[config.mk]
export PLATFORM = asap7
export DESIGN_NAME = vector_comparison_unit_multicycle
export DESIGN_NICKNAME = d
export VERILOG_FILES = /design/src/rtl/vector_comparison_pkg.sv /design/src/rtl/vector_compare_beat.sv /design/src/rtl/vector_comparison_unit_multicycle.sv
export SDC_FILE = /design/constraint.sdc
export NUM_CORES = 1
export LEC_CHECK = 0
export ABC_AREA = 1
export BUFFER_PORTS_ARGS = -buffer_cell BUFx2_ASAP7_75t_R
export CORE_UTILIZATION = 62
export CORNER = TC
export CTS_CLUSTER_DIAMETER = 8
export CTS_CLUSTER_SIZE = 16
export DETAILED_ROUTE_END_ITERATION = 10
export PLACE_DENSITY_LB_ADDON = 0.25
export SLEW_MARGIN = 40
export SYNTH_ARGS = -nofsm -noshare
export SYNTH_HDL_FRONTEND = slang
export SYNTH_SLANG_ARGS = --single-unit
[constraint.sdc]
# times in ps, capacitances in fF
create_clock -name clock -period 840 [get_ports clock]
set_input_delay 42 -clock clock [delete_from_list [all_inputs] [get_ports clock]]
set_output_delay 42 -clock clock [all_outputs]
set_load 2 [all_outputs]
[src/rtl/vector_comparison_pkg.sv]
// Shared types and helpers for the multi-beat vector integer comparison unit.
// Element compare works on 65-bit extended operands so one comparator covers signed and unsigned ops.
package vector_comparison_pkg;

  typedef enum logic [2:0] {
    CMP_EQ, CMP_NE, CMP_LTU, CMP_LT, CMP_LEU, CMP_LE, CMP_GTU, CMP_GT
  } cmp_op_t;

  typedef enum logic [1:0] {SEW8, SEW16, SEW32, SEW64} sew_t;

  typedef enum logic [1:0] {IDLE, EXEC, DONE} cmp_state_t;

  function automatic int unsigned sew_bits(sew_t s);
    return 32'd8 << s;
  endfunction

  function automatic logic cmp_is_signed(cmp_op_t op);
    return (op == CMP_LT) || (op == CMP_LE) || (op == CMP_GT);
  endfunction

  // Operands arrive already sign- or zero-extended to 65 bits.
  function automatic logic cmp_elem(logic [64:0] a, logic [64:0] b, cmp_op_t op);
    logic eq;
    logic lt;
    logic r;
    eq = (a == b);
    lt = $signed(a) < $signed(b);
    case (op)
      CMP_EQ:            r = eq;
      CMP_NE:            r = !eq;
      CMP_LTU, CMP_LT:   r = lt;
      CMP_LEU, CMP_LE:   r = lt | eq;
      CMP_GTU, CMP_GT:   r = !(lt | eq);
      default:           r = 1'b0;
    endcase
    return r;
  endfunction

endpackage

[src/rtl/vector_compare_beat.sv]
// Combinational compare of one DATAPATH_WIDTH slice; mask bits for the selected SEW
// are packed at the low end, unused upper bits read as zero.
module vector_compare_beat
  import vector_comparison_pkg::*;
#(
  parameter int DATAPATH_WIDTH = 64
) (
  input  logic [DATAPATH_WIDTH-1:0]   a,
  input  logic [DATAPATH_WIDTH-1:0]   b,
  input  cmp_op_t                     op,
  input  sew_t                        sew,
  output logic [DATAPATH_WIDTH/8-1:0] mask
);

  localparam int MB = DATAPATH_WIDTH / 8;

  logic            is_signed;
  logic [3:0][MB-1:0] res;

  assign is_signed = cmp_is_signed(op);

  for (genvar gi = 0; gi < 4; gi++) begin : g_sew
    localparam int W   = 8 << gi;
    localparam int NEL = DATAPATH_WIDTH / W;
    for (genvar gj = 0; gj < MB; gj++) begin : g_el
      if (gj < NEL) begin : g_act
        logic [W-1:0] ea;
        logic [W-1:0] eb;
        assign ea = a[gj*W +: W];
        assign eb = b[gj*W +: W];
        assign res[gi][gj] = cmp_elem({{(65-W){is_signed & ea[W-1]}}, ea},
                                      {{(65-W){is_signed & eb[W-1]}}, eb}, op);
      end else begin : g_pad
        assign res[gi][gj] = 1'b0;
      end
    end
  end

  assign mask = res[sew];

endmodule

[src/rtl/vector_comparison_unit_multicycle.sv]
// Multi-beat RVV integer compare: walks vs2/vs1 one DATAPATH_WIDTH slice per cycle and
// merges results into a mask-undisturbed copy of vd_old.
module vector_comparison_unit_multicycle
  import vector_comparison_pkg::*;
#(
  parameter int VLEN           = 128,
  parameter int DATAPATH_WIDTH = 64,
  parameter int ELEN           = 64
) (
  input  logic            clock,
  input  logic            reset_n,
  input  logic            in_valid,
  output logic            in_ready,
  input  cmp_op_t         op,
  input  sew_t            sew,
  input  logic [31:0]     vl,
  input  logic            vm,
  input  logic            use_scalar,
  input  logic [ELEN-1:0] scalar,
  input  logic [VLEN-1:0] vs2,
  input  logic [VLEN-1:0] vs1,
  input  logic [VLEN-1:0] v0,
  input  logic [VLEN-1:0] vd_old,
  output logic            out_valid,
  input  logic            out_ready,
  output logic [VLEN-1:0] vd,
  output logic            busy
);

  localparam int MB        = DATAPATH_WIDTH / 8;
  localparam int BEATS_MAX = VLEN / DATAPATH_WIDTH;
  localparam int BW        = $clog2(BEATS_MAX + 1);

  cmp_state_t      state_reg, state_next;
  cmp_op_t         op_reg;
  sew_t            sew_reg;
  logic            use_scalar_reg;
  logic [ELEN-1:0] scalar_reg;
  logic [VLEN-1:0] vs2_reg, vs1_reg, active_reg, vd_reg, vd_out_reg;
  logic [BW-1:0]   beat_reg, beats_reg;

  logic [31:0]     vlmax_in, vl_eff_in;
  logic [BW-1:0]   beats_in;
  logic [VLEN-1:0] active_in;
  logic            last_beat;

  // Element activity is resolved once at accept time so EXEC only needs a bit mask.
  always_comb begin
    vlmax_in  = 32'(VLEN) / sew_bits(sew);
    vl_eff_in = (vl < vlmax_in) ? vl : vlmax_in;
    beats_in  = BW'((vl_eff_in * sew_bits(sew) + 32'(DATAPATH_WIDTH - 1)) / 32'(DATAPATH_WIDTH));
    active_in = '0;
    for (int j = 0; j < VLEN; j++)
      active_in[j] = (32'(j) < vl_eff_in) && (vm || v0[j]);
  end

  assign last_beat = (beat_reg == beats_reg - 1'b1);

  always_ff @(posedge clock or negedge reset_n) begin
    if (!reset_n) state_reg <= IDLE;
    else          state_reg <= state_next;
  end

  always_comb begin
    state_next = state_reg;
    in_ready   = 1'b0;
    out_valid  = 1'b0;
    busy       = 1'b1;
    case (state_reg)
      IDLE: begin
        in_ready = 1'b1;
        busy     = 1'b0;
        if (in_valid) state_next = (beats_in == '0) ? DONE : EXEC;
      end
      EXEC: if (last_beat) state_next = DONE;
      DONE: begin
        out_valid = 1'b1;
        if (out_ready) state_next = IDLE;
      end
      default: state_next = IDLE;
    endcase
  end

  logic [3:0][DATAPATH_WIDTH-1:0] scalar_rep;
  logic [DATAPATH_WIDTH-1:0]      b_slice;
  logic [MB-1:0]                  beat_mask;

  for (genvar gi = 0; gi < 4; gi++) begin : g_rep
    localparam int W = 8 << gi;
    assign scalar_rep[gi] = {(DATAPATH_WIDTH / W){scalar_reg[W-1:0]}};
  end

  // Operand registers shift down each beat, so the current slice is always the low bits.
  assign b_slice = use_scalar_reg ? scalar_rep[sew_reg] : vs1_reg[DATAPATH_WIDTH-1:0];

  vector_compare_beat #(.DATAPATH_WIDTH(DATAPATH_WIDTH)) u_beat (
    .a    (vs2_reg[DATAPATH_WIDTH-1:0]),
    .b    (b_slice),
    .op   (op_reg),
    .sew  (sew_reg),
    .mask (beat_mask)
  );

  logic [3:0][VLEN-1:0] hit, bit_res;
  logic [VLEN-1:0]      upd, vd_merged;

  for (genvar gi = 0; gi < 4; gi++) begin : g_map
    localparam int W   = 8 << gi;
    localparam int EPB = DATAPATH_WIDTH / W;
    for (genvar gj = 0; gj < VLEN; gj++) begin : g_bit
      if (gj < VLEN / W) begin : g_el
        assign hit[gi][gj]     = (beat_reg == BW'(gj / EPB));
        assign bit_res[gi][gj] = beat_mask[gj % EPB];
      end else begin : g_tail
        assign hit[gi][gj]     = 1'b0;
        assign bit_res[gi][gj] = 1'b0;
      end
    end
  end

  assign upd       = hit[sew_reg] & active_reg;
  assign vd_merged = (vd_reg & ~upd) | (bit_res[sew_reg] & upd);

  always_ff @(posedge clock or negedge reset_n) begin
    if (!reset_n) begin
      op_reg         <= CMP_EQ;
      sew_reg        <= SEW8;
      use_scalar_reg <= 1'b0;
      scalar_reg     <= '0;
      vs2_reg        <= '0;
      vs1_reg        <= '0;
      active_reg     <= '0;
      vd_reg         <= '0;
      vd_out_reg     <= '0;
      beat_reg       <= '0;
      beats_reg      <= '0;
    end else begin
      case (state_reg)
        IDLE: if (in_valid) begin
          op_reg         <= op;
          sew_reg        <= sew;
          use_scalar_reg <= use_scalar;
          scalar_reg     <= scalar;
          vs2_reg        <= vs2;
          vs1_reg        <= vs1;
          active_reg     <= active_in;
          vd_reg         <= vd_old;
          beats_reg      <= beats_in;
          beat_reg       <= '0;
          if (beats_in == '0) vd_out_reg <= vd_old;
        end
        EXEC: begin
          vs2_reg  <= vs2_reg >> DATAPATH_WIDTH;
          vs1_reg  <= vs1_reg >> DATAPATH_WIDTH;
          vd_reg   <= vd_merged;
          beat_reg <= beat_reg + 1'b1;
          if (last_beat) vd_out_reg <= vd_merged;
        end
        default: ;
      endcase
    end
  end

  assign vd = vd_out_reg;

endmodule
; After elaboration in Yosys (flattened, before gate mapping)
; Index checks and enable logic that the tools add are counted.
[totals]
word_cells = 574
out_inout_bits = 131
in_bits = 619
reg_bits = 716
[op_classes]
reduce_logical = 300
n_mux = 45
n_shift = 1
n_lt_le_gt_ge = 145
multipliers = 1
eq_ne = 30
n_bitwise = 36
add_sub_neg = 3
div = 1
[ops]
columns = op, count
row1 = $lt 7x32->1 const A, 64
row2 = $lt 6x32->1 const A, 32
row3 = $mux 128, 8
row4 = $pmux 128 s2, 4
row5 = $eq 65x65->1, 15
row6 = $bmux 128 s2, 2
row7 = $lt 5x32->1 const A, 16
row8 = $and 128x128->128, 3
row9 = $lt 4x32->1 const A, 8
row10 = $logic_or 1x1->1, 130
row11 = $bmux 64 s2, 1
row12 = $logic_and 1x1->1, 128
row13 = $lt 3x32->1 const A, 4
row14 = $mux 64, 2
row15 = $not 128->128, 1
row16 = $or 128x128->128, 1
row17 = $pmux 1 s5, 15
row18 = $lt 9x9->1, 8
row19 = $lt 17x17->1, 4
row20 = $lt 33x33->1, 2
row21 = $lt 65x65->1, 1
row22 = $lt 1x32->1 const A, 2
row23 = $lt 2x32->1 const A, 2
row24 = $div 8x32->32 const A, 1
row25 = 31 further kinds, 108

; Logic depth before layout (Yosys ltp)
; Gate-level depths: netlist of run 1.
[depth]
word_depth = 16
depth_mapped = 25

; Hierarchy
; Synthesis of run 1 repeated with hierarchy kept, for this count alone.
[hier_totals]
cells_unflattened = 3704
area_unflattened_um2 = 510.490
[modules_own_cells]
columns = mod, area_each_um2, cells_per_inst, n_inst, seq_area_each_um2
row1 = vector_comparison_unit_multicycle, 451.455, 3105, 1, 228.964
row2 = vector_compare_beat, 59.034, 599, 1, 0.000

; Least setup slack after synthesis of run 1
; OpenSTA, ideal clock, no wires.
[synth_path]
path_kind = input port to flip-flop
startpoint = input port sew[1]
endpoint = register vd_out_reg[0], in the netlist vd[0]
slack_ps = 290.0
required_time_ps = 813.3
arrival_time_ps = 523.3
stages = 19
cell_sequence = INVx1 NAND2x1 OAI22x1 AOI21x1 OR5x1 NOR2x2 AND2x4 INVx2 OR3x1 AND4x1 XOR2x2 FAx1 NAND2x1 NAND2x1 NAND2x2 BUFx4f BUFx3 NAND2x1 OAI21x1
[synth_between]
elab_chain_len = 9
[synth_rtl]
columns = element, line_no
row1 = from (decl), vector_comparison_unit_multicycle.sv:15  ; input sew_t sew,
row2 = $shl 4x2->32 *, vector_comparison_pkg.sv:14  ; return 32'd8 << s;
row3 = $div 8x32->32, vector_comparison_unit_multicycle.sv:49  ; vlmax_in = 32'(VLEN) / sew_bits(sew);
row4 = $lt 32x32->1, vector_comparison_unit_multicycle.sv:50  ; vl_eff_in = (vl < vlmax_in) ? vl : vlmax_in;
row5 = $mux 32, vector_comparison_unit_multicycle.sv:50
row6 = $mul 32x32->8 *, vector_comparison_unit_multicycle.sv:51  ; beats_in = BW'((vl_eff_in * sew_bits(sew) + 32'(DATAPATH_WIDTH - 1)) / 32'(DATAPATH_WIDTH));
row7 = $add 8x6->8 *, vector_comparison_unit_multicycle.sv:51
row8 = $logic_not 2->1 *, vector_comparison_unit_multicycle.sv:150  ; if (beats_in == '0) vd_out_reg <= vd_old;
row9 = $ne 2x2->1 (no source line) *, -
row10 = $reduce_and 4->1 (no source line) *, -
row11 = to (signal assigned), vector_comparison_unit_multicycle.sv:150
row12 = to (signal assigned), vector_comparison_unit_multicycle.sv:157  ; if (last_beat) vd_out_reg <= vd_merged;
row13 = to (decl), vector_comparison_unit_multicycle.sv:39  ; logic [VLEN-1:0] vs2_reg, vs1_reg, active_reg, vd_reg, vd_out_reg;
; Every way passes the cells marked *; elsewhere a longest branch is shown, timed or not.
; A chain may end at the register's enable or synchronous reset.

; Worst setup path after layout of run 1
[layout_path]
startpoint = register sew_reg[0]
endpoint = register vd_out_reg[8], in the netlist vd[8]
[layout_between]
elab_chain_len = 16
word_cells_on_any_way = 44
[layout_rtl]
columns = element, line_no
row1 = from (decl), vector_comparison_unit_multicycle.sv:36  ; sew_t sew_reg;
row2 = from (signal assigned), vector_comparison_unit_multicycle.sv:141  ; sew_reg <= sew;
row3 = $bmux 64 s2, vector_comparison_unit_multicycle.sv:94  ; assign b_slice = use_scalar_reg ? scalar_rep[sew_reg] : vs1_reg[DATAPATH_WIDTH-1:0];
row4 = $mux 64 (not written as such), vector_comparison_unit_multicycle.sv:94
row5 = $mux 64, vector_comparison_unit_multicycle.sv:94
row6 = $and 1x1->1, vector_compare_beat.sv:32  ; {{(65-W){is_signed & eb[W-1]}}, eb}, op);
row7 = $lt 65x65->1 (tied with other cells), vector_comparison_pkg.sv:27  ; lt = $signed(a) < $signed(b);
row8 = $or 1x1->1, "vector_comparison_pkg.sv:32, vector_comparison_pkg.sv:33"
row9 = $logic_not 1->1, vector_comparison_pkg.sv:33  ; CMP_GTU, CMP_GT: r = !(lt | eq);
row10 = $pmux 1 s5, vector_comparison_pkg.sv:28  ; case (op)
row11 = $bmux 8 s2, vector_compare_beat.sv:39  ; assign mask = res[sew];
row12 = $mux 8 (not written as such), vector_compare_beat.sv:39
row13 = $bmux 128 s2, vector_comparison_unit_multicycle.sv:122  ; assign vd_merged = (vd_reg & ~upd) | (bit_res[sew_reg] & upd);
row14 = $mux 128 (not written as such), vector_comparison_unit_multicycle.sv:122
row15 = $and 128x128->128, vector_comparison_unit_multicycle.sv:122
row16 = $or 128x128->128 *, vector_comparison_unit_multicycle.sv:122
row17 = $mux 128 *, vector_comparison_unit_multicycle.sv:157
row18 = $pmux 128 s2 *, vector_comparison_unit_multicycle.sv:138  ; case (state_reg)
; Every way passes the cells marked *; elsewhere a longest branch is shown, timed or not. The select of a mux whose other input is x is not followed.

==> results.json, run 1 <==
{
  "tritoncts": "done",
  "num_antenna_cells": 0,
  "yosysTopAreaCell": "DFFASRHQNx1",
  "finalCritPeriodShare_pct": 86.38,
  "synth_most_common_cell": "DFFASRHQNx1",
  "postLayoutCoreUtil_pct": 82.48,
  "m4_wirelength_mm": 3.776,
  "grt_max_degree": 148,
  "grt_pass1_wl_mm": 25.24,
  "fmaxAchievable_mhz": 1378,
  "clk_pin_slew_ps": 16,
  "rrSetupSlack_ps": 114,
  "largest_register_ffs": 256,
  "ys_types": 47,
  "worstSetupPathType": "reg2reg",
  "clkPwrFrac_pct": 11.2,
  "r2r_end": "vd[8]",
  "cts_hold_buf": 1068,
  "cts_setup_buffers": 0,
  "hp-start": "vs2[127]",
  "ios": 750,
  "path_max_fanout": 26,
  "critPathLaunchType": "register",
  "rows": 108,
  "setup_tns_ps": 0,
  "pwr_density_cell_nw_per_um2": 9357,
  "die_w_um": 31.38,
  "swShare_pct": 47.16,
  "synthTopCellsByArea": "DFFASRHQNx1, OAI21x1, NAND2x1",
  "numCtsBuffers": 47,
  "setup-violations-final": 0,
  "worstReg2RegStart": "sew_reg[0]",
  "synth_commonest_cells": "DFFASRHQNx1, INVx1, NAND2x1",
  "drt-pass1-iter-count": 6,
  "clock_skew_ps": 13.96,
  "max_slew_margin_pct": 19.80,
  "wl_m2_mm": 4.728,
  "worst_ep_arrival_time_ps": 796,
  "synth_seq_cells": 604,
  "crit_path_max_incr_delay_ps": 103,
  "synthCells": 3980,
  "routabilityCongestion": 0.6172,
  "crit_path_cell_trace": "BUFx3 > NAND2x1 > INVx1 > OAI21x1 > NAND3x1 > NAND2x1 > NOR2x1 > NAND2x1 > NOR2x1 > NAND2x1 > NOR2x1 > NAND2x2 > OAI21x1 > NOR2x1 > NOR3x1 > OAI21x1 > INVx2 > NAND2x1 > AOI22x1 > BUFx2 > OAI21x1",
  "hold_ws_ps": 5.006,
  "synth_ff_type": "DFFASRHQNx1",
  "fin_crit_ps": 725.6,
  "end_kind": "register",
  "status": "finished, final reports clean",
  "htreeDepth": 2,
  "die_h_um": 31.38,
  "p_comb_share_pct": 62.5,
  "grt_usage_pct": 20.27,
  "drive_above_1_share_pct": 36.41,
  "area_growth_pct": 31.79,
  "rr_worst_depth": 21,
  "peakVddDrop_mv": 3.300,
  "hold-path-endpoint": "vs2_reg[127]",
  "crit_slowest_cell": "DFFASRHQNx1",
  "power.total_mw": 6.599,
  "netlist_area_sq_um": 535.1,
  "ys_warn_count": 1,
  "grt.overflow.total": 0,
  "worst_pin_slew_ps": 256.6,
  "clkLatencyLatePin_ps": 105,
  "synthDominantCellAreaShare_pct": 42.79,
  "vias_per_cell": 7.782,
  "io_buffers": 637,
  "required_ps": 911,
  "coreArea_sq_um": 855.0,
  "final-hold-violation-count": 0,
  "avgSynthCellArea_sq_um": 0.1345,
  "fin_nets": 6766,
  "cap_viol_max_count": 0,
  "power.internal_mw": 3.486,
  "ys_seq_area_share_pct": 42.79,
  "rsz0062_at_grt": "false",
  "die_area_sq_um": 984.6,
  "drc": 0,
  "maxSlewViolCount": 0,
  "crit_top_cell": "NAND2x1",
  "drt_iter0_markers": 1473,
  "pre_cts_slack_ps": 143.9,
  "drt-total-wl_mm": 17.83,
  "p_switching_mw": 3.112,
  "cts.sinks": 604,
  "async_flop_share_pct": 100.0,
  "p_leak_nw": 486.3,
  "min_path_type": "in2reg",
  "max-clock-path-buffers": 3,
  "cts-root-buf": "BUFx8",
  "wl_m3_mm": 8.505,
  "grt_pass1_vias": 43910,
  "min_path_cells": 4,
  "layout_setup_ws_ps": 114.4,
  "ant_nets": 0,
  "seqPwrFrac_pct": 26.3,
  "initial_core_util_pct": 62.59,
  "vias": 50070,
  "post_drt_wl_per_cell_um": 2.771,
  "dpl.hpwl_mm": 10.80
}
-- power groups by stage --
stage | Sequential [mW] | Clock (mW) | Combinational (mW)
after CTS | 1.71 | 0.726 | 3.92
after detailed placement | 1.72 | 0 | 3.71
final | 1.74 | 0.739 | 4.12
after global placement | 1.71 | 0 | 3.62
after floorplan | 1.64 | 0 | 3.27
after global routing | 1.75 | 0.757 | 4.24
-- worst max-delay path, delay by kind of cell (launching register included) --
| kind | cells | cell delay (ps) |
|---|---|---|
| AO/OA/AOI/OAI | 5 | 100 |
| buffers and inverters | 4 | 145 |
| AND/OR/NAND/NOR | 12 | 317 |
| flip-flops | 1 | 103 |
-- final cells by class --
type	count	area (sq um)
multi-input combinational	2562	259.6
sequential	604	229.0
fill	3451	149.8
timing repair buffer	1780	141.0
tie	604	26.42
inverter	547	24.35
clock buffer	56	15.64
tap	271	7.902
clock inverter	10	1.429
-- routing by layer --
layer | share of wire [%] | track usage, %
M7 | 0 | 0
M6 | 0.11 | 0
M5 | 4.5 | 5.169
M4 | 21 | 9.157
M3 | 48 | 40.06
M2 | 27 | 45.78
-- how the worst max path moves through the flow --
stage / start / endpoint / slack (ps) / cells past startpoint
floorplan: sew[1] / vd[0] / 290 / 19
CTS: sew_reg[0] / vd[8] / 142 / 22
finish: sew_reg[0] / vd[8] / 114 / 21
detailed placement: sew[1] / vd[1] / 144 / 19
global placement: sew[1] / vd[6] / 146 / 19
global route: sew_reg[0] / vd[8] / 104 / 22
-- cells by family after synthesis --
kind of cell | count (synthesis) | synth area share [%]
AO/OA/AOI/OAI | 1405 | 27.98
XOR/XNOR | 55 | 1.654
adder cells (fa/ha/maj) | 3 | 0.08718
buffers and inverters | 813 | 8.705
flip-flops | 604 | 42.79
other | 1 | 0.008173
AND/OR/NAND/NOR | 1099 | 18.78
-- cell usage in the layout, fill, tap and decap left out, types with 4 or more instances in the layout --
cell type    synthesis  routed
BUFx24               0      20
NAND2x2              9       9
BUFx8                0      12
AOI21x1            170     170
AO22x1              10      10
INVx2               10      11
INVx3                2       4
INVx5                1       4
AOI211x1             4       4
BUFx10               0       4
BUFx3               26      14
BUFx6f              15      21
NOR3x1               5       5
AO32x1             137     137
NAND2x1            514     514
OR3x1               19      19
TIEHIx1              1     604
AO21x1             447     447
OAI21x1            406     406
BUFx16f              0      47
AND3x1              83      83
NOR2x2               8       8
AND2x2              91      91
OR4x1                6       6
NAND3x1             32      32
NOR2x1             323     323
OA21x2             143     143
XOR2x2              51      51
OA211x2             69      69
BUFx2              211    1715
DFFASRHQNx1        604     604
AOI22x1             13      13
INVx1              533     530
-- metrics by stage --
step	area, sq um	std cells
2_1_floorplan	561.5	4583
3_3_place_gp	598.3	5262
3_5_place_dp	601.5	5270
4_1_cts	696.5	6404
5_1_grt	705.3	6434
6_report	705.3	6434
(Power assumes the default switching activity.)
==> inputs of run 2 (changes only) <==
- BUFFER_PORTS_ARGS: -buffer_cell BUFx2_ASAP7_75t_R -> -buffer_cell BUFx3_ASAP7_75t_R
- CORE_ASPECT_RATIO: default -> 0.8
==> results.json, run 2 (synthesis gave the netlist of run 1 again) <==
{
  "status": "finished, final reports clean",
  "post_drt_wl_per_cell_um": 2.893,
  "drt-total-wl_mm": 18.64,
  "cts-root-buf": "BUFx8",
  "placed_area_sq_um": 609.3,
  "final-hold-violation-count": 0,
  "rows": 97,
  "p_leak_nw": 510.1,
  "path_max_fanout": 53,
  "coreArea_sq_um": 858.5,
  "cp-endpoint": "vd_reg[8]",
  "grt_usage_pct": 20.58,
  "vias": 50280,
  "initial_core_util_pct": 62.34,
  "required_ps": 913,
  "fmaxAchievable_mhz": 1322,
  "rsz0062_at_grt": "false",
  "fill_cells": 3291,
  "tritoncts": "done",
  "die_h_um": 28.28,
  "setup-violations-final": 0,
  "area_growth_pct": 33.70,
  "cts.sinks": 604,
  "rrSetupSlack_ps": 83,
  "worst_pin_slew_ps": 203.9,
  "rr_worst_depth": 23,
  "cts_hold_buf": 1062,
  "layout_common_cells": "BUFx2, BUFx3, DFFASRHQNx1, TIEHIx1, INVx1",
  "clkLatencyLatePin_ps": 108,
  "worst_ep_arrival_time_ps": 830,
  "final_common_cell": "BUFx2",
  "max_slew_margin_pct": 36.30,
  "dpl.hpwl_mm": 10.98,
  "num_antenna_cells": 0,
  "finalCritPeriodShare_pct": 90.08,
  "clk_pin_slew_ps": 16,
  "vias_per_cell": 7.805,
  "ant_nets": 0,
  "r2r_end": "vd_reg[8]",
  "max-clock-path-buffers": 3,
  "htreeDepth": 2,
  "fin_nets": 6806,
  "grt_pass1_wl_mm": 25.34,
  "postLayoutCoreUtil_pct": 83.35,
  "peakVddDrop_mv": 6.173,
  "numCtsBuffers": 46,
  "drt_iter0_markers": 1655,
  "cap_viol_max_count": 0,
  "worstSetupPathType": "reg2reg",
  "worstReg2RegStart": "use_scalar_reg",
  "largest_register_ffs": 256,
  "pwr_density_cell_nw_per_um2": 9363,
  "critPathLaunchType": "register",
  "final_cell_count_no_fill": 6442,
  "min_path_type": "in2reg",
  "drt-pass1-iter-count": 4,
  "drc": 0,
  "setup_tns_ps": 0,
  "maxSlewViolCount": 0,
  "routabilityCongestion": 0.6294,
  "multi_input_area_sq_um": 259.6,
  "ios": 750,
  "grt.overflow.total": 0,
  "grt_max_degree": 154,
  "fin_crit_ps": 756.6,
  "clock_skew_ps": 14.44,
  "finalInstanceArea_sq_um": 715.5,
  "die_w_um": 34.85,
  "end_kind": "register",
  "cts_setup_buffers": 0,
  "regArea_sq_um": 229.0,
  "drive_above_1_share_pct": 36.78,
  "die_area_sq_um": 985.3,
  "crit_start": "use_scalar_reg",
  "io_buffers": 637,
  "dp.cells": 5243,
  "grt_pass1_vias": 43435
}
[run 2: cell count changes in the layout (fill, tap and decap cells not counted), sizes merged]
cell     before   now
INV         556   554
CKINVDC       1     2
BUF        1836  1873
[run 2: cell type report]
cell class              instances  share of cell area [%]
clock buffers                  52                   2.121
clock inverters                 9                  0.2017
inverters                     547                   3.401
multi-input cells            2562                   36.28
flip-flops and latches        604                   32.00
well taps                     243                  0.9903
tie cells                     604                   3.692
repair buffers               1821                   21.32
[run 2: worst min path at each step]
stage / startpoint / endpoint / slack [ps] / cells past startpoint
3_3_place_gp: vs1_reg[3] / vs1_reg[3] / 60 / 1
4_1_cts: vs2[10] / vs2_reg[10] / -16 / 3
2_1_floorplan: reset_n / active_reg[0] / 21 / 0
5_1_grt: vs2[46] / vs2_reg[46] / -0.2 / 4
3_5_place_dp: vs1_reg[3] / vs1_reg[3] / 60 / 1
6_report: vs2[11] / vs2_reg[11] / 5 / 4
[run 2: stage by stage]
| step | worst slack, ps | hold WS [ps] | power, mW |
|---|---|---|---|
| final | 83.37 | 4.999 | 6.699 |
| after floorplan | 290.0 | 20.84 | 4.914 |
| after detailed placement | 160.6 | 60.10 | 5.475 |
| after global routing | 106.3 | -0.2225 | 6.843 |
| after CTS | 161.2 | -16.27 | 6.403 |
| after global placement | 173.5 | 59.50 | 5.400 |
[run 2: per-layer routing]
| layer | wire length (um) | part of all wire [%] | track usage (%) |
|---|---|---|---|
| M5 | 847 | 4.5 | 4.791 |
| M6 | 31 | 0.17 | 0 |
| M7 | 3 | 0.016 | 0.03985 |
| M3 | 8826 | 47 | 40.18 |
| M2 | 4901 | 26 | 46.04 |
| M4 | 4027 | 22 | 10.91 |
[run 2: worst max-delay path, cell delays in order (launching register included)]
cell         delay, ps
DFFASRHQNx1         72
BUFx10              34
BUFx24              28
BUFx24              58
NAND2x1             55
OAI21x1             31
XOR2x2              40
NAND2x1             13
NOR2x1              24
INVx2               14
NOR2x1              22
NAND2x1             19
NOR2x2              29
NAND2x2             22
NAND2x1             19
OAI21x1             18
OAI21x1             12
NOR3x1              17
OAI21x1             28
INVx2               17
NAND2x1             16
AOI22x1             11
BUFx2               28
AOI21x1             14
[run 2: power by group]
| part | internal (mW) | switching [mW] |
|---|---|---|
| Clock | 0.389 | 0.342 |
| Combinational | 1.73 | 2.49 |
| Sequential | 1.42 | 0.324 |
==> inputs of run 3 (changes only) <==
- CORE_UTILIZATION: 62 -> 57
- SYNTH_HIERARCHICAL: default -> 1
- SYNTH_MINIMUM_KEEP_SIZE: default -> 0
- clock period: 840 -> 730 ps (I/O delays scaled with it)
==> results.json, run 3 <==
{
  "min_path_type": "in2reg",
  "grt.overflow.total": 0,
  "synth_fa_ha_area_share_pct": 0.2313,
  "synth_comb_area_leader": "compound AO/OA/AOI/OAI gates",
  "synth_seq_cells": 604,
  "r2r_end": "vd[2]",
  "grt_pass1_vias": 41395,
  "synth_most_common_cell": "DFFASRHQNx1",
  "htreeDepth": 2,
  "end_kind": "register",
  "rrSetupSlack_ps": 40,
  "coreArea_sq_um": 884.5,
  "async_flop_share_pct": 100.0,
  "rsz0062_at_grt": "false",
  "cts-resized-gates": 0,
  "rr_worst_depth": 21,
  "clkLatencyLatePin_ps": 105,
  "drt_iter0_markers": 1434,
  "netlist_area_sq_um": 510.5,
  "cts_hold_buf": 1015,
  "grt_usage_pct": 18.21,
  "worst_ep_arrival_time_ps": 766,
  "post_drt_wl_per_cell_um": 2.695,
  "crit_buf_inv": 1,
  "die_area_sq_um": 1020,
  "critPathLaunchType": "register",
  "layout_common_cells": "BUFx2, BUFx3, DFFASRHQNx1, TIEHIx1, INVx1",
  "yosysTopAreaCell": "DFFASRHQNx1",
  "p_leak_nw": 503.9,
  "fin_nets": 6588,
  "drt-pass1-iter-count": 5,
  "routabilityCongestion": 0.6176,
  "die_w_um": 35.46,
  "cap_viol_max_count": 0,
  "numCtsBuffers": 47,
  "hp-start": "vs1[35]",
  "ys_types": 40,
  "wl_m2_mm": 4.682,
  "synthCells": 3704,
  "final-hold-violation-count": 0,
  "worstReg2RegStart": "sew_reg[1]",
  "wl_m3_mm": 7.972,
  "max_slew_margin_pct": 18.45,
  "ys_warn_count": 33,
  "final_common_cell": "BUFx2",
  "max-clock-path-buffers": 3,
  "crit_top_cell": "NAND2x1",
  "synth_ff_type": "DFFASRHQNx1",
  "synthTopCellsByArea": "DFFASRHQNx1, AO21x1, NAND2x1",
  "vias_per_cell": 7.602,
  "avgSynthCellArea_sq_um": 0.1378,
  "m4_wirelength_mm": 3.358,
  "status": "finished, final reports clean",
  "worstSetupPathType": "reg2reg",
  "synthDominantCellAreaShare_pct": 44.85,
  "crit_slowest_cell": "INVx1",
  "setup_tns_ps": 0,
  "crit_path_max_incr_delay_ps": 76,
  "drive_above_1_share_pct": 39.61,
  "crit_start": "sew_reg[1]",
  "dpl.hpwl_mm": 10.27,
  "cp-endpoint": "vd[2]",
  "path_max_fanout": 23,
  "die_h_um": 28.77,
  "synth-simple-area-share_pct": 17.89,
  "ant_nets": 0,
  "ios": 750,
  "critPathTopFamily": "simple AND/OR/NAND/NOR gates",
  "largest_register_ffs": 256,
  "cts_setup_buffers": 0,
  "clock_skew_ps": 12.16,
  "num_antenna_cells": 0,
  "initial_core_util_pct": 57.72,
  "cts.sinks": 604,
  "path_depth": 21,
  "synth-xor-area-share_pct": 2.151,
  "crit_path_cell_trace": "NOR2x1 > INVx1 > AO22x1 > AOI22x1 > XOR2x2 > NOR2x1 > NAND3x1 > OR3x1 > NOR2x1 > NAND2x1 > AOI21x1 > OR2x2 > NAND2x1 > AOI21x1 > AOI21x1 > NAND2x1 > OA21x2 > NAND2x1 > AO22x1 > NAND3x1 > OAI21x1",
  "grt_max_degree": 136,
  "synth_compound_area_share_pct": 26.70,
  "fin_crit_ps": 690.2,
  "rows": 98,
  "clk_pin_slew_ps": 15,
  "vias": 47363,
  "setup-violations-final": 0,
  "worst_pin_slew_ps": 260.9,
  "drt-total-wl_mm": 16.79,
  "synth_commonest_cells": "DFFASRHQNx1, INVx1, AO21x1",
  "required_ps": 806,
  "finalCritPeriodShare_pct": 94.55,
  "grt_pass1_wl_mm": 23.51,
  "tritoncts": "done",
  "cts-root-buf": "BUFx8",
  "pwr_density_cell_nw_per_um2": 10310,
  "drc": 0,
  "peakVddDrop_mv": 4.604,
  "ys_seq_area_share_pct": 44.85,
  "area_growth_pct": 37.04,
  "fmaxAchievable_mhz": 1449,
  "maxSlewViolCount": 0,
  "power.total_mw": 7.216,
  "io_buffers": 637
}
## run 3: cell types whose count changed after synthesis, moves of 37 or more
cell,previous run,this run
AND2x2,91,44
AO22x1,10,47
NOR2x1,323,280
AOI21x1,170,52
OAI21x1,406,287
NAND2x1,514,436
AOI22x1,13,60
## run 3: worst min path at each step
stage / end / slack (ps) / cells past startpoint
finish: vs1_reg[35] / 3 / 4
global route: vs1_reg[77] / -0.6 / 5
CTS: vd_reg[9] / -22 / 3
detailed placement: vd[90] / 35 / 1
global placement: active_reg[6] / 56 / 1
floorplan: active_reg[0] / 15 / 0
## run 3: layout make-up
| type | count | area, sq um |
|---|---|---|
| Tap cell | 246 | 7.173 |
| Timing Repair Buffer | 1863 | 156.7 |
| Clock inverter | 8 | 1.735 |
| Multi-Input combinational cell | 2327 | 239.8 |
| Sequential cell | 604 | 229.0 |
| Fill cell | 3553 | 184.9 |
| Inverter | 522 | 23.11 |
| Clock buffer | 56 | 15.69 |
| Tie cell | 604 | 26.42 |
## run 3: report_power, final
part | switching (mW) | total, mW | internal [mW]
Clock | 0.392 | 0.853 | 0.461
Combinational | 2.48 | 4.38 | 1.90
Sequential | 0.329 | 1.98 | 1.65
Total | 3.20 | 7.22 | 4.01
## run 3: cells by family (layout without fill, tap and decap cells)
kind of cell / after synthesis / count (layout)
AOI/OAI and AO/OA: 1277 / 1277
xor gates and xnor gates: 68 / 68
adders and majority gates: 9 / 9
buffers and inverters: 772 / 2449
DFF: 604 / 604
other: 1 / 604
and+or+nand+nor: 973 / 973
## run 3: worst register-to-register path: cells and delay by family (launching register included)
family | cells | stage delay [ps]
buf+inv | 1 | 76
compound gates | 8 | 211
flops | 1 | 71
xor+xnor | 1 | 43
simple gates | 11 | 262
## run 3: layer usage
| layer | GRT usage (%) | part of all wire (%) | up-vias |
|---|---|---|---|
| M1 | - | - | 16168 |
| M7 | 0.01641 | 0 | - |
| M3 | 35.57 | 47 | 5569 |
| M5 | 4.468 | 4.5 | 25 |
| M4 | 9.433 | 20 | 746 |
| M6 | 0.1915 | 0.10 | 0 |
| M2 | 40.53 | 28 | 24855 |
## run 3: per-stage QoR
| stage | hold slack (ps) | setup slack (ps) | cell area [sq um] | cells | util, % |
|---|---|---|---|---|---|
| 6_report | 2.994 | 39.76 | 699.6 | 6230 | 79.10 |
| 5_1_grt | -0.6236 | 38.16 | 699.6 | 6230 | 79.10 |
| 3_3_place_gp | 55.77 | 82.55 | 587.9 | 4994 | 66.47 |
| 4_1_cts | -22.20 | 77.42 | 681.9 | 6079 | 77.09 |
| 3_5_place_dp | 35.12 | 78.97 | 590.4 | 5000 | 66.76 |
| 2_1_floorplan | 15.34 | 118.3 | 536.9 | 4307 | - |
